--- src/rtl/mips_pkg.sv ---
`timescale 1ns/1ps
// Shared constants for the single-cycle MIPS R-type lab CPU.
package mips_pkg;

    localparam int unsigned ROM_DEPTH = 64;
    localparam int unsigned ROM_AW    = $clog2(ROM_DEPTH);
    localparam int unsigned REG_COUNT = 32;
    localparam int unsigned REG_AW    = $clog2(REG_COUNT);
    localparam int unsigned DATA_W    = 32;
    localparam int unsigned OP_W      = 3;
    localparam int unsigned PC_W      = 8;

    localparam logic [OP_W-1:0] ALU_AND = 3'b000;
    localparam logic [OP_W-1:0] ALU_OR  = 3'b001;
    localparam logic [OP_W-1:0] ALU_ADD = 3'b010;
    localparam logic [OP_W-1:0] ALU_SUB = 3'b110;
    localparam logic [OP_W-1:0] ALU_SLT = 3'b111;

    localparam logic [5:0] FUNCT_ADD = 6'h20;
    localparam logic [5:0] FUNCT_SUB = 6'h22;
    localparam logic [5:0] FUNCT_AND = 6'h24;
    localparam logic [5:0] FUNCT_OR  = 6'h25;
    localparam logic [5:0] FUNCT_SLT = 6'h2A;

    localparam logic [5:0] OPCODE_RTYPE = 6'h00;

endpackage

--- src/rtl/mips_alu.sv ---
`timescale 1ns/1ps
// 32-bit ALU: and/or/add/sub/signed set-less-than, wrap-around arithmetic.
module mips_alu
    import mips_pkg::*;
(
    input  logic [DATA_W-1:0] a,
    input  logic [DATA_W-1:0] b,
    input  logic [OP_W-1:0]   op,
    output logic [DATA_W-1:0] result
);

    // Select the operation result; unused encodings fall back to add.
    always_comb begin
        result = a + b;
        case (op)
            ALU_AND: result = a & b;
            ALU_OR:  result = a | b;
            ALU_ADD: result = a + b;
            ALU_SUB: result = a - b;
            ALU_SLT: result = DATA_W'(($signed(a) < $signed(b)) ? 1'b1 : 1'b0);
            default: result = a + b;
        endcase
    end

endmodule

--- src/rtl/experiment.sv ---
`timescale 1ns/1ps
// Single-cycle MIPS R-type CPU with fixed instruction ROM and LED debug view.
module experiment
    import mips_pkg::*;
(
    input  logic              CLK,
    input  logic              RST,
    input  logic [2:0]        SEL,
    output logic [7:0]        LED,
    output logic [DATA_W-1:0] dbg_inst,
    output logic [DATA_W-1:0] dbg_a,
    output logic [DATA_W-1:0] dbg_b,
    output logic [OP_W-1:0]   dbg_op,
    output logic              dbg_we,
    output logic [DATA_W-1:0] alu_output
);

    logic [PC_W-1:0]   pc;
    logic [DATA_W-1:0] regs [REG_COUNT];
    logic [ROM_AW-1:0] rom_idx;
    logic [5:0]        opcode;
    logic [5:0]        funct;
    logic [REG_AW-1:0] rs;
    logic [REG_AW-1:0] rt;
    logic [REG_AW-1:0] rd;
    logic              unused_shamt;

    assign rom_idx = pc[PC_W-1:2];
    assign opcode  = dbg_inst[31:26];
    assign rs      = dbg_inst[25:21];
    assign rt      = dbg_inst[20:16];
    assign rd      = dbg_inst[15:11];
    assign funct   = dbg_inst[5:0];
    assign unused_shamt = ^dbg_inst[10:6];

    // Fixed program ROM; everything past word 4 is a nop.
    always_comb begin
        dbg_inst = '0;
        case (rom_idx)
            6'd0:    dbg_inst = 32'h0022_1820;
            6'd1:    dbg_inst = 32'h0041_2022;
            6'd2:    dbg_inst = 32'h00C7_2824;
            6'd3:    dbg_inst = 32'h0022_4025;
            6'd4:    dbg_inst = 32'h0022_482A;
            default: dbg_inst = '0;
        endcase
    end

    // Decode funct into ALU op and write enable; anything unknown is a nop.
    always_comb begin
        dbg_op = ALU_ADD;
        dbg_we = 1'b0;
        if (opcode == OPCODE_RTYPE) begin
            case (funct)
                FUNCT_AND: begin dbg_op = ALU_AND; dbg_we = 1'b1; end
                FUNCT_OR:  begin dbg_op = ALU_OR;  dbg_we = 1'b1; end
                FUNCT_ADD: begin dbg_op = ALU_ADD; dbg_we = 1'b1; end
                FUNCT_SUB: begin dbg_op = ALU_SUB; dbg_we = 1'b1; end
                FUNCT_SLT: begin dbg_op = ALU_SLT; dbg_we = 1'b1; end
                default:   begin dbg_op = ALU_ADD; dbg_we = 1'b0; end
            endcase
        end
    end

    // Asynchronous register reads; r0 is hard-wired to zero.
    always_comb begin
        dbg_a = (rs == '0) ? '0 : regs[rs];
        dbg_b = (rt == '0) ? '0 : regs[rt];
    end

    mips_alu u_alu (
        .a      (dbg_a),
        .b      (dbg_b),
        .op     (dbg_op),
        .result (alu_output)
    );

    // PC advance and register write-back share one edge; reset seeds r[i]=i.
    always_ff @(posedge CLK or posedge RST) begin
        if (RST) begin
            pc <= '0;
            for (int unsigned i = 0; i < REG_COUNT; i++) begin
                regs[i] <= DATA_W'(i);
            end
        end else begin
            if (dbg_we && (rd != '0)) begin
                regs[rd] <= alu_output;
            end
            pc <= pc + PC_W'(4);
        end
    end

    // LED byte selection over ALU result, PC, instruction and decode state.
    always_comb begin
        LED = '0;
        case (SEL)
            3'd0: LED = alu_output[7:0];
            3'd1: LED = alu_output[15:8];
            3'd2: LED = alu_output[23:16];
            3'd3: LED = alu_output[31:24];
            3'd4: LED = pc;
            3'd5: LED = dbg_inst[7:0];
            3'd6: LED = {dbg_we, 4'b0000, dbg_op};
            3'd7: LED = dbg_a[7:0];
            default: LED = '0;
        endcase
    end

endmodule

--- config.mk ---
export PLATFORM = asap7
export DESIGN_NAME = experiment
export DESIGN_NICKNAME = d
export VERILOG_FILES = /design/src/rtl/mips_pkg.sv /design/src/rtl/mips_alu.sv /design/src/rtl/experiment.sv
export SDC_FILE = /design/constraint.sdc
export NUM_CORES = 1
export LEC_CHECK = 0
export ABC_AREA = 1
export BUFFER_PORTS_ARGS = -buffer_cell BUFx2_ASAP7_75t_R
export CORE_MARGIN = 1
export CORE_UTILIZATION = 37
export CORNER = TC
export CTS_BUF_LIST = BUFx4_ASAP7_75t_R
export DETAILED_ROUTE_END_ITERATION = 8
export PLACE_DENSITY_LB_ADDON = 0.12
export SLEW_MARGIN = 20
export SYNTH_ARGS = -nofsm -noshare
export SYNTH_HDL_FRONTEND = slang
export SYNTH_SLANG_ARGS = --single-unit
--- constraint.sdc ---
# times in ps, capacitances in fF
create_clock -name CLK -period 430 [get_ports CLK]
set_input_delay 64.5 -clock CLK [delete_from_list [all_inputs] [get_ports CLK]]
set_output_delay 64.5 -clock CLK [all_outputs]
set_load 2 [all_outputs]
==> metrics list <==
- The run finished, with violations left.
* Violations in the final reports: setup timing
* # port buffers: 54
- Layout Nets: ~310
- The register with the most flip-flops in the layout has 6 of them.
- After synthesis the netlist holds a flip-flop and latch count of 6.
- The floorplan step set the die width to 9.66 µm.
- Placer's final routability congestion estimate: approximately 0.50
* Die outline area: about 93 µm²
* M2 layer usage reported by global route: 0.0924
* Global-route wire length before repair: between 600 and 700 µm
- Setup slack at placement: 6.49 ps
- After the first detailed-routing iteration, the DRC count stood at 40.
- Diode insertion count for antenna repair: 0
* Detailed Place HPWL: 436 µm
* Most frequent cell after synthesis: BUFx2
* Die Ht: slightly below 10 µm
- Largest net degree at the start of global routing: 15
* Average vias per placed instance: about 4.7
* Count of TritonRoute iterations in the first routing pass: 2
- The initial utilization of the core area, before any placement, comes to 0.377.
* Path category of the worst min-delay check: primary input to asynchronous set/reset pin
- Across the routed clock network, the largest skew measured is 0.685 ps.
- Leakage power: between 30 and 40 nW
- For this run, global-route usage on M3 was measured as 0.113.
* FP Rows: 28
* Worst vdd ir: between 0.3 and 0.4 mV
- CP Data Arrival Time: around 370 ps
* Count of yosys warnings during synthesis: 1
* Fraction of registers with async set or reset after synthesis: 1.00
* Inst Count DP: roughly 340
* TritonCTS clock tree: built
- In this run the deepest clock path goes through 2 buffers.
* Final critical-path share of the clock period: 1.01
* Area of the core: 57.6 µm²
* Setup repair after global routing missed its margin: yes
* M4 Resource Use GR: 0.0340
* M2 routed wirelength after detailed routing: ~130 µm
* Largest cells by area after synthesis: BUFx2 (34%), DFFASRHQNx1 (10%), INVx1 (5.6%), NAND2x2 (4.7%), NAND3x1 (4.4%)
- GRT Overall Usage: 0.0590
* Regs by FF count: pc: 6 flops
- Class of the most critical setup path: flop to primary output
- A synthesized cell averages 0.0940 µm².
- Via count of the first global-routing pass: around 1600
- Max-cap violations in this run came to 0.
* Worst Path Required: about 370 ps
* Post-route total power: roughly 0.049 mW
- The routed design has 501 µm of wire.
- approximately 150 I/O pins were placed.
* Power per unit of standard cell area: between 1500 and 2000 mW/mm²
- Of the cells placed in the final design, the portion with a size suffix greater than 1 is 0.457.
- Layout-stage area growth over the synthesis result: 28.7%
* Maximum clock frequency: between 2000 and 2500 MHz
* Total number of H-tree levels: 1
- The routed design uses 227 µm of M3 wire.
- On the final layout, the worst hold slack is roughly 29 ps.
- Setup violations remaining at the end of the flow were counted as 4.
- After synthesis the cells add up to 21.7 µm².
- Final-report hold violation count: 0
* Capturing element type of the critical path: primary output
- The number of different library cells used by synthesis comes to 38.
* Worst slew margin: 0.773
* Pins Over Slew Limit: 0
- Dividing the detail-routed wire length by the instance count gives around 1.4 µm.
* Final worst path period need: approximately 430 ps
- Clock tree synthesis found a total of 6 sinks.
* Clock edge transition at the registers on the reported setup and hold paths: 11 ps
- Number of buffers created by CTS: 3
- Along the worst path, the maximum fanout reaches 4.
- Top cell types by occurrence after synthesis: BUFx2 (100), INVx1 (28), AND3x1 (10), NAND2x1 (10), NOR2x1 (8)
- For this run, the leading register cell type out of synthesis is DFFASRHQNx1.
- The register with the most flip-flops in the final layout is pc.
* Non-Filler Instances: about 360
- The largest total area in the synthesized netlist belongs to BUFx2.
* Setup crit start kind: flop
* M4 Wirelength: roughly 70 µm
- M3 is the most crowded layer.
- Count of vias placed by the detailed router: about 1700
* Post-DRT Antenna Nets: 0
- Summed over all layers, the global routing overflow is 0.
- Area fraction of the dominant cell type after synthesis: 0.336
- The root buffer cell chosen for the clock tree is BUFx4.
- Clock latency reported for the late side of the worst-skew pair: between 40 and 50 ps
- Final worst slack: -4.87 ps
* Transition time at the pin with the least slew margin: just over 70 ps
- Gate count after technology mapping: 231
* Share of the yosys chip area belonging to registers: 0.105
- Count of unresolved DRC violations after routing: 0
## final timing paths
| path | end | slack [ps] | from | cells after the start |
|---|---|---|---|---|
| max | LED[0] | -5 | pc[7] | 11 |
| min | pc[5] | 29 | RST | 2 |
| max reg2reg | pc[7] | 196 | pc[3] | 7 |
| min reg2reg | pc[2] | 85 | pc[2] | 1 |
| max in group asynchronous | pc[7] | 391 | RST | 2 |
| min in group CLK | pc[2] | 85 | pc[2] | 1 |
## metrics by stage
stage          area [µm²]  TNS [ps]   util
2_1_floorplan        25.8         0      -
3_3_place_gp         24.3         0  0.422
3_5_place_dp         24.3         0  0.422
4_1_cts              26.2     -24.6  0.455
5_1_grt              28.0      -122  0.486
6_report             28.0     -10.7  0.486
## power breakdown
part / switching (mW) / internal, mW / total, mW
Sequential: 0 / 0.0119 / 0.0119
Clock: 0.00548 / 0.0124 / 0.0179
Combinational: 0.0157 / 0.00306 / 0.0188
Total: 0.0212 / 0.0274 / 0.0486
## cells in the final DEF, fill, tap and decap left out
cell | Yosys | layout
AO221x2 | 1 | 1
NOR2x2 | 3 | 6
XNOR2x2 | 1 | 1
OA211x2 | 1 | 1
AOI221x1 | 1 | 1
OR2x2 | 1 | 1
NOR3x2 | 0 | 1
INVx4 | 2 | 2
INVx1 | 28 | 13
NOR2x1 | 8 | 5
AND2x4 | 1 | 1
BUFx12f | 0 | 2
AND2x2 | 4 | 4
AO21x1 | 3 | 3
FAx1 | 1 | 1
TIELOx1 | 1 | 90
AND3x1 | 10 | 10
AOI22x1 | 1 | 1
NOR3x1 | 4 | 3
TIEHIx1 | 1 | 6
BUFx2 | 100 | 36
BUFx3 | 3 | 26
OA21x2 | 3 | 3
AO32x1 | 1 | 1
DFFASRHQNx1 | 6 | 6
NAND2x1 | 10 | 9
NAND2x2 | 7 | 8
INVx3 | 1 | 7
AOI21x1 | 2 | 2
BUFx4 | 0 | 3
INVx8 | 1 | 1
INVx5 | 2 | 2
BUFx6f | 2 | 14
OAI21x1 | 3 | 3
OR3x1 | 3 | 3
AO21x2 | 1 | 1
OR4x2 | 0 | 1
INVx2 | 2 | 11
XOR2x2 | 4 | 4
NAND3x1 | 6 | 6
## critical path, stage by stage, from the launching register on
cell and delay (ps):
DFFASRHQNx1 69, NAND2x2 17, BUFx3 25, NOR2x2 19, INVx8 12, NAND2x2 15
FAx1 18, INVx1 27, NAND2x2 19, OR4x2 59, NAND3x1 21, BUFx3 22
## layout make-up
cell class                 count  area, µm²
timing repair buffer          78       7.46
inverter                      36       2.25
tie                           96       4.20
multi-input combinational     81       9.84
tap                           56       1.63
clock buffer                   3      0.306
fill                         381       29.6
sequential                     6       2.27
## routing by layer
metal / vias up / part of all wire
M3: 160 / 0.45
M2: 773 / 0.25
M5: 0 / 0.16
M1: 638 / -
M7: - / 0
M4: 91 / 0.14
M6: 0 / 0
## logic make-up (layout without fill, tap and decap cells)
family,after synthesis,in the layout,share of synthesized area
buffers and inverters,142,117,0.456
and+or+nand+nor,58,58,0.297
AOI/OAI and AO/OA,17,17,0.0919
DFF,6,6,0.105
xor gates and xnor gates,5,5,0.0369
other,2,96,0.00403
adders and majority gates,1,1,0.00940
## what timing repair did
| action | in CTS | in global routing |
|---|---|---|
| resized for setup | 16 | 50 |
| setup buffers | 11 | 2 |
| pin swaps | 9 | 5 |
| hold buffers | 0 | 0 |
| cloned | 0 | 1 |
| endpoints found under the setup margin | 18 | 18 |
(Power assumes the default switching activity.)
